[src/rtl/apb_pkg.sv]
// ---------------------------------------------------------------------------
// apb_pkg
//   Definitions shared by the APB master and the APB completers:
//   - transfer-phase state encoding (IDLE / SETUP / ACCESS)
//   - default bus widths
//   - byte-to-word address alignment (low address bits ignored for indexing)
// ---------------------------------------------------------------------------
package apb_pkg;

    localparam int unsigned APB_ADDR_WIDTH = 8;
    localparam int unsigned APB_DATA_WIDTH = 32;

    // Word registers: paddr[1:0] select a byte within the word
    localparam int unsigned APB_ALIGN = 2;

    typedef logic [1:0] apb_state_t;

    localparam apb_state_t APB_IDLE   = 2'd0;
    localparam apb_state_t APB_SETUP  = 2'd1;
    localparam apb_state_t APB_ACCESS = 2'd2;

endpackage

[src/rtl/apb_slave_regbank.sv]
// ---------------------------------------------------------------------------
// apb_slave_regbank
//   Register storage for apb_slave. Entries 0..NUM_REGS-2 are read/write;
//   index NUM_REGS-1 reads back the live status_in word and has no storage.
//
// Ports:
//   pclk       clock, rising edge
//   rst        synchronous active-high reset, clears all registers
//   we         write enable (already qualified by the caller)
//   widx       register index to write
//   wdata      write data
//   ridx       register index to read (combinational read)
//   status_in  value returned for index NUM_REGS-1
//   rdata      combinational read data
//   ctrl_out   live contents of register 0
// ---------------------------------------------------------------------------
module apb_slave_regbank
    import apb_pkg::*;
#(
    parameter int unsigned DATA_WIDTH = APB_DATA_WIDTH,
    parameter int unsigned NUM_REGS   = 8,
    parameter int unsigned IDX_W      = $clog2(NUM_REGS)
) (
    input  logic                  pclk,
    input  logic                  rst,
    input  logic                  we,
    input  logic [IDX_W-1:0]      widx,
    input  logic [DATA_WIDTH-1:0] wdata,
    input  logic [IDX_W-1:0]      ridx,
    input  logic [DATA_WIDTH-1:0] status_in,
    output logic [DATA_WIDTH-1:0] rdata,
    output logic [DATA_WIDTH-1:0] ctrl_out
);

    // Only the read/write entries are stored
    logic [DATA_WIDTH-1:0] regs [NUM_REGS-1];

    always_ff @(posedge pclk) begin
        if (rst) begin
            for (int unsigned i = 0; i < NUM_REGS - 1; i++) begin
                regs[i] <= '0;
            end
        end else begin
            for (int unsigned i = 0; i < NUM_REGS - 1; i++) begin
                if (we && (widx == IDX_W'(i))) begin
                    regs[i] <= wdata;
                end
            end
        end
    end

    always_comb begin
        rdata = '0;
        for (int unsigned i = 0; i < NUM_REGS - 1; i++) begin
            if (ridx == IDX_W'(i)) begin
                rdata = regs[i];
            end
        end
        if (ridx == IDX_W'(NUM_REGS - 1)) begin
            rdata = status_in;
        end
    end

    assign ctrl_out = regs[0];

endmodule

[src/rtl/apb_slave.sv]
// ---------------------------------------------------------------------------
// apb_slave
//   APB completer in front of a small register bank. NUM_REGS word registers;
//   the last one is a read-only status word taken from status_in. Every
//   committed write is echoed to the IP as a one-cycle strobe with index/data.
//
//   Optional feature macro: APB3_EN
//     defined   -> pready/pslverr ports, WAIT_CYCLES wait states per access
//     undefined -> no pready/pslverr, zero-wait access, errors silently dropped
//
// Ports:
//   pclk       clock, rising edge
//   rst        synchronous active-high reset
//   psel       APB select
//   penable    APB enable (access phase)
//   pwrite     1 = write, 0 = read
//   paddr      byte address
//   pwdata     write data
//   prdata     registered read data, valid during ACCESS
//   status_in  value returned for register NUM_REGS-1
//   ctrl_out   live contents of register 0
//   wr_strobe  one-cycle pulse after each committed write
//   wr_index   register index of that write
//   wr_data    data of that write
//   pready     (APB3_EN) transfer completion
//   pslverr    (APB3_EN) error response, valid with pready
// ---------------------------------------------------------------------------
module apb_slave
    import apb_pkg::*;
#(
    parameter int unsigned ADDR_WIDTH  = APB_ADDR_WIDTH,
    parameter int unsigned DATA_WIDTH  = APB_DATA_WIDTH,
    parameter int unsigned NUM_REGS    = 8,
    parameter int unsigned WAIT_CYCLES = 1
) (
    input  logic                         pclk,
    input  logic                         rst,
    input  logic                         psel,
    input  logic                         penable,
    input  logic                         pwrite,
    input  logic [ADDR_WIDTH-1:0]        paddr,
    input  logic [DATA_WIDTH-1:0]        pwdata,
    output logic [DATA_WIDTH-1:0]        prdata,
    input  logic [DATA_WIDTH-1:0]        status_in,
    output logic [DATA_WIDTH-1:0]        ctrl_out,
    output logic                         wr_strobe,
    output logic [$clog2(NUM_REGS)-1:0]  wr_index,
    output logic [DATA_WIDTH-1:0]        wr_data
`ifdef APB3_EN
    ,
    output logic                         pready,
    output logic                         pslverr
`endif
);

    localparam int unsigned IDX_W = $clog2(NUM_REGS);
    localparam logic [IDX_W-1:0] LAST_IDX = IDX_W'(NUM_REGS - 1);

    // Without APB3_EN the wait limit is pinned to 0, so the counter always
    // matches and every ACCESS cycle is ready, i.e. zero-wait operation.
`ifdef APB3_EN
    localparam int unsigned WAIT_LIM = WAIT_CYCLES;
`else
    localparam int unsigned WAIT_LIM = WAIT_CYCLES * 0;
`endif
    localparam logic [3:0] WAIT_MAX = 4'(WAIT_LIM);

    apb_state_t            state;
    logic [3:0]            wait_cnt;
    logic [IDX_W-1:0]      idx;
    logic                  addr_valid;
    logic                  ready_int;
    logic                  done;
    logic                  commit;
    logic [DATA_WIDTH-1:0] rd_data;

    // Word index; valid only if word-aligned and no address bits above it
    assign idx        = paddr[APB_ALIGN +: IDX_W];
    assign addr_valid = (paddr[APB_ALIGN-1:0] == '0) &&
                        ((paddr >> (APB_ALIGN + IDX_W)) == '0);

    assign ready_int = (state == APB_ACCESS) && (wait_cnt == WAIT_MAX);
    assign done      = ready_int && psel && penable;
    assign commit    = done && pwrite && addr_valid && (idx != LAST_IDX);

    always_ff @(posedge pclk) begin
        if (rst) begin
            state    <= APB_IDLE;
            prdata   <= '0;
            wait_cnt <= '0;
        end else begin
            case (state)
                APB_IDLE: begin
                    prdata   <= '0;
                    wait_cnt <= '0;
                    // psel & penable without a setup phase is ignored
                    if (psel && !penable) begin
                        state <= APB_SETUP;
                    end
                end
                APB_SETUP: begin
                    state    <= APB_ACCESS;
                    wait_cnt <= '0;
                    prdata   <= (!pwrite && addr_valid) ? rd_data : '0;
                end
                APB_ACCESS: begin
                    if (!psel || done) begin
                        // abort or completion; abort never commits
                        state  <= APB_IDLE;
                        prdata <= '0;
                    end else if (wait_cnt != WAIT_MAX) begin
                        wait_cnt <= wait_cnt + 4'd1;
                    end
                end
                default: begin
                    state  <= APB_IDLE;
                    prdata <= '0;
                end
            endcase
        end
    end

    always_ff @(posedge pclk) begin
        if (rst) begin
            wr_strobe <= 1'b0;
            wr_index  <= '0;
            wr_data   <= '0;
        end else begin
            wr_strobe <= commit;
            if (commit) begin
                wr_index <= idx;
                wr_data  <= pwdata;
            end
        end
    end

`ifdef APB3_EN
    assign pready  = ready_int;
    assign pslverr = ready_int && (!addr_valid || (pwrite && (idx == LAST_IDX)));
`endif

    apb_slave_regbank #(
        .DATA_WIDTH (DATA_WIDTH),
        .NUM_REGS   (NUM_REGS),
        .IDX_W      (IDX_W)
    ) u_regbank (
        .pclk      (pclk),
        .rst       (rst),
        .we        (commit),
        .widx      (idx),
        .wdata     (pwdata),
        .ridx      (idx),
        .status_in (status_in),
        .rdata     (rd_data),
        .ctrl_out  (ctrl_out)
    );

endmodule

[config.mk]
export PLATFORM = asap7
export DESIGN_NAME = apb_slave
export DESIGN_NICKNAME = d
export VERILOG_FILES = /design/src/rtl/apb_pkg.sv /design/src/rtl/apb_slave_regbank.sv /design/src/rtl/apb_slave.sv
export SDC_FILE = /design/constraint.sdc
export NUM_CORES = 1
export LEC_CHECK = 0
export BUFFER_PORTS_ARGS = -buffer_cell BUFx2_ASAP7_75t_R
export CORE_MARGIN = 1
export CORE_UTILIZATION = 25
export CORNER = BC
export CTS_CLUSTER_SIZE = 28
export DETAILED_ROUTE_END_ITERATION = 7
export HOLD_SLACK_MARGIN = 12.0
export PLACE_DENSITY = 0.42
export SYNTH_ARGS = -nofsm -noshare
export SYNTH_HDL_FRONTEND = slang
export SYNTH_SLANG_ARGS = --single-unit
export TNS_END_PERCENT = 100
[constraint.sdc]
# times in ps, capacitances in fF
create_clock -name pclk -period 310 [get_ports pclk]
set_input_delay 31 -clock pclk [delete_from_list [all_inputs] [get_ports pclk]]
set_output_delay 31 -clock pclk [all_outputs]
set_load 2 [all_outputs]
==> reports/qor.csv <==
stage,metric,value,unit
pwr,relative contribution of sequential cells to total power,51.0,%
clock_tree,Resized cells post-CTS,0,
cells_and_area,filler instances,3660,
cells_and_area,"commonest non-fill, non-tap cell in the layout",BUFx2_ASAP7_75t_R,
cells_and_area,share of the core filled with cells in the final layout,29.1,%
floorplanning,initial standard-cell utilization of the core,25.2,%
detailed_routing,DRC viols,0,
floorplanning,die outline area,899,um^2
pwr,internal power contribution,0.00218,W
global_route,largest net degree at the start of global routing,69,
clock_tree,Post CTS Setup Buffer Count,0,
floorplanning,die height,30.0,um
clock_tree,total clock buffers created by CTS,19,
clock_tree,clock root cell,BUFx8_ASAP7_75t_R,
place,sum of net half-perimeters after detailed placement,3480,um
cells_and_area,most frequent cells in the layout,"BUFx2_ASAP7_75t_R (354), DFFHQNx1_ASAP7_75t_R (298), NAND2x1_ASAP7_75t_R (263), OA211x2_ASAP7_75t_R (262), INVx1_ASAP7_75t_R (167)",
clock_tree,number of hold buffers added after CTS,176,
detailed_routing,M2 wire length,2370,um
sta,Max Clock Skew,7.10,ps
setup_path,"critical path fanouts, max",24,
yosys,Syn Area/Cell,0.137,um^2
global_route,first-pass GRT wire length,8030,um
cells_and_area,# nets final,1756,
place,dpl cells,1740,
run,number of maximum-capacitance constraint violations,0,
pwr,leakage,144,nW
yosys,post-synthesis sequential element count,298,
global_route,overall global routing resource usage,7.20,%
setup_path,nature of the critical path startpoint,register,
detailed_routing,total iterations of the first detailed-routing run,6,
setup_path,Crit Path Class,reg2reg,
sta,"Min Clock Period, post-route",276,ps
detailed_routing,DRC violation total after the first TritonRoute iteration,349,
sta,setup TNS after final layout,0,ps
sta,worst slew pin tran,124,ps
yosys,sequential area share after synthesis,44.4,%
sta,final hold violation count,0,
clock_tree,deepest level of the CTS H-tree,1,
yosys,Yosys warnings,2,
detailed_routing,M4 wirelength from detailed routing,374,um
clock_tree,TritonCTS Sinks,298,
pwr,net switching power of the design,0.000660,W
sta,remaining max-slew budget at the tightest pin,61.4,%
setup_path,endpoint arrival time on the critical path,335,ps
sta,max-slew violation total from the final report,0,
clock_tree,clock tree from TritonCTS,built,
yosys,count of cell types in the netlist,27,
floorplanning,placeable core region,776,um^2
hold_path,HP Class,in2reg,
yosys,cell area after technology mapping,196,um^2
detailed_routing,post-route ant nets,0,
floorplanning,number of core rows,103,
clock_tree,clock slew at reported path FFs,16,ps
global_route,vias in the first global route,13300,
cells_and_area,ratio of cells with drive above 1 in the final layout,45.9,%
pwr,net switching share of the total power,23.2,%
place,count of input and output buffers,176,
sta,final setup slack of the worst path,34.5,ps
cells_and_area,area overhead of the layout relative to synthesis,15.4,%
floorplanning,Top-Level Pins,177,
sta,upper clock frequency limit,3630,MHz
sta,RSZ-0062 raised after global routing,false,
cells_and_area,"number of standard cells in the layout, taps in and fillers out",1948,
place,final estimated routing congestion in global placement,0.540,
clock_tree,Worst-Skew Late Latency,68,ps
detailed_routing,via-per-instance ratio,7.47,
setup_path,Critical Path End Type,register,
sta,share of the cycle needed by the critical path after routing,88.9,%
cells_and_area,number of antenna diodes,0,
detailed_routing,average routed wire per standard cell,2.83,um
yosys,Post-Syn Instances,1425,
cells_and_area,sequential standard cell area,86.9,um^2
pwr,total power consumption of the routed design,0.00284,W
setup_path,critical path required time,369,ps
clock_tree,maximum clock insertion buffer count,3,
detailed_routing,count of vias placed by the detailed router,14600,
pwr,Max VDD drop,0.00517,V
place,Setup Slack @ Placement,43.9,ps
detailed_routing,wire length on M3,2640,um
global_route,Overflow after GRT,0,
sta,count of endpoints failing setup in the final report,0,
pwr,pwr dens,12600,nW/um^2
detailed_routing,overall routed net length,5510,um
pwr,relative contribution of combinational cells to total power,6.6,%
floorplanning,die boundary width,30.0,um
cells_and_area,footprint of the multi-input gates,86.3,um^2
yosys,syn_nets,1502,
run_status,status,finished clean,
pwr,power share of the clock group,42.4,%
-- critical path, stage by stage (launching register included) --
cell and delay, ps:
DFFHQNx1_ASAP7_75t_R 53, AND5x1_ASAP7_75t_R 41, NAND3x1_ASAP7_75t_R 11, OR4x2_ASAP7_75t_R 62, BUFx6f_ASAP7_75t_R 31, NAND2x1_ASAP7_75t_R 15
OA211x2_ASAP7_75t_R 21, BUFx2_ASAP7_75t_R 13
-- logic make-up after synthesis --
family                 Yosys count  share of synthesized area [%]
flip-flops                     298                           44.4
buffers and inverters          333                           11.7
AO/OA/AOI/OAI                  455                           28.5
XOR/XNOR                         1                         0.0819
AND/OR/NAND/NOR                338                           15.4
-- flip-flops by register name, indices dropped and copies added, names as in the netlist --
signal          flops
state               2
wr_strobe           1
wait_cnt            4
wr_data            32
wr_index            3
u_regbank.regs    224
prdata             32
-- power by group through the flow --
stage / clock (W) / combinational [W] / sequential, W
after floorplan: 0 / 0.0000883 / 0.00150
after global placement: 0 / 0.000145 / 0.00150
after detailed placement: 0 / 0.000145 / 0.00150
after CTS: 0.00123 / 0.000189 / 0.00145
after global routing: 0.00126 / 0.000197 / 0.00145
final: 0.00120 / 0.000186 / 0.00145
-- layout make-up --
type | instances | area share (%)
well taps | 258 | 3.33
repair buffers | 396 | 13.4
flip-flops and latches | 298 | 38.5
multi-input cells | 794 | 38.2
inverters | 170 | 3.32
clock buffers | 30 | 3.24
clock inverters | 2 | 0.0968
-- routing by layer --
metal	track usage (%)	vias to the layer above	part of all wire (%)
M7	0	-	0
M6	0	0	0
M5	1.06	0	2.3
M4	1.76	128	6.8
M3	14.8	713	48
M2	17.3	8238	43
M1	-	5479	-
-- per-stage QoR --
stage / hold WS (ps) / instance area (um^2)
2_1_floorplan: 35.6 / 196
3_3_place_gp: 43.4 / 206
3_5_place_dp: 43.3 / 206
4_1_cts: 12.1 / 226
5_1_grt: 12.5 / 226
6_report: 15.6 / 226
-- cell usage after synthesis --
master	instances	share of area [%]
DFFHQNx1_ASAP7_75t_R	298	44
NAND2x1_ASAP7_75t_R	265	12
OA211x2_ASAP7_75t_R	262	16
INVx1_ASAP7_75t_R	170	3.8
BUFx2_ASAP7_75t_R	123	4.6
OR2x2_ASAP7_75t_R	34	1.5
OAI21x1_ASAP7_75t_R	33	2.0
AO21x1_ASAP7_75t_R	32	1.4
AO32x1_ASAP7_75t_R	32	1.9
AO221x1_ASAP7_75t_R	31	2.3
AO222x2_ASAP7_75t_R	31	2.8
OAI22x1_ASAP7_75t_R	31	2.3
BUFx3_ASAP7_75t_R	20	0.89
BUFx12f_ASAP7_75t_R	15	2.0
OR5x1_ASAP7_75t_R	8	0.48
NOR2x1_ASAP7_75t_R	6	0.27
OR3x1_ASAP7_75t_R	6	0.27
AND2x2_ASAP7_75t_R	5	0.22
BUFx6f_ASAP7_75t_R	5	0.37
OR4x1_ASAP7_75t_R	5	0.26
AND3x1_ASAP7_75t_R	3	0.13
NAND3x1_ASAP7_75t_R	3	0.25
AND4x1_ASAP7_75t_R	2	0.10
AOI21x1_ASAP7_75t_R	2	0.12
AND5x1_ASAP7_75t_R	1	0.060
OA21x2_ASAP7_75t_R	1	0.052
XOR2x2_ASAP7_75t_R	1	0.082
-- final timing paths --
| kind | from | to | slack (ps) | cells past startpoint |
|---|---|---|---|---|
| max | wait_cnt[0]$_SDFFE_PP0P_ | wr_data[1]$_SDFFE_PP0P_ | 34 | 7 |
| min | pwdata[9] | u_regbank.regs[3][9]$_SDFFCE_PP0P_ | 16 | 4 |
| max reg2reg | wait_cnt[0]$_SDFFE_PP0P_ | wr_data[1]$_SDFFE_PP0P_ | 34 | 7 |
| min reg2reg | prdata[1]$_SDFFE_PP0P_ | prdata[1]$_SDFFE_PP0P_ | 44 | 2 |
Note: power is estimated with default switching activity, not from simulation.
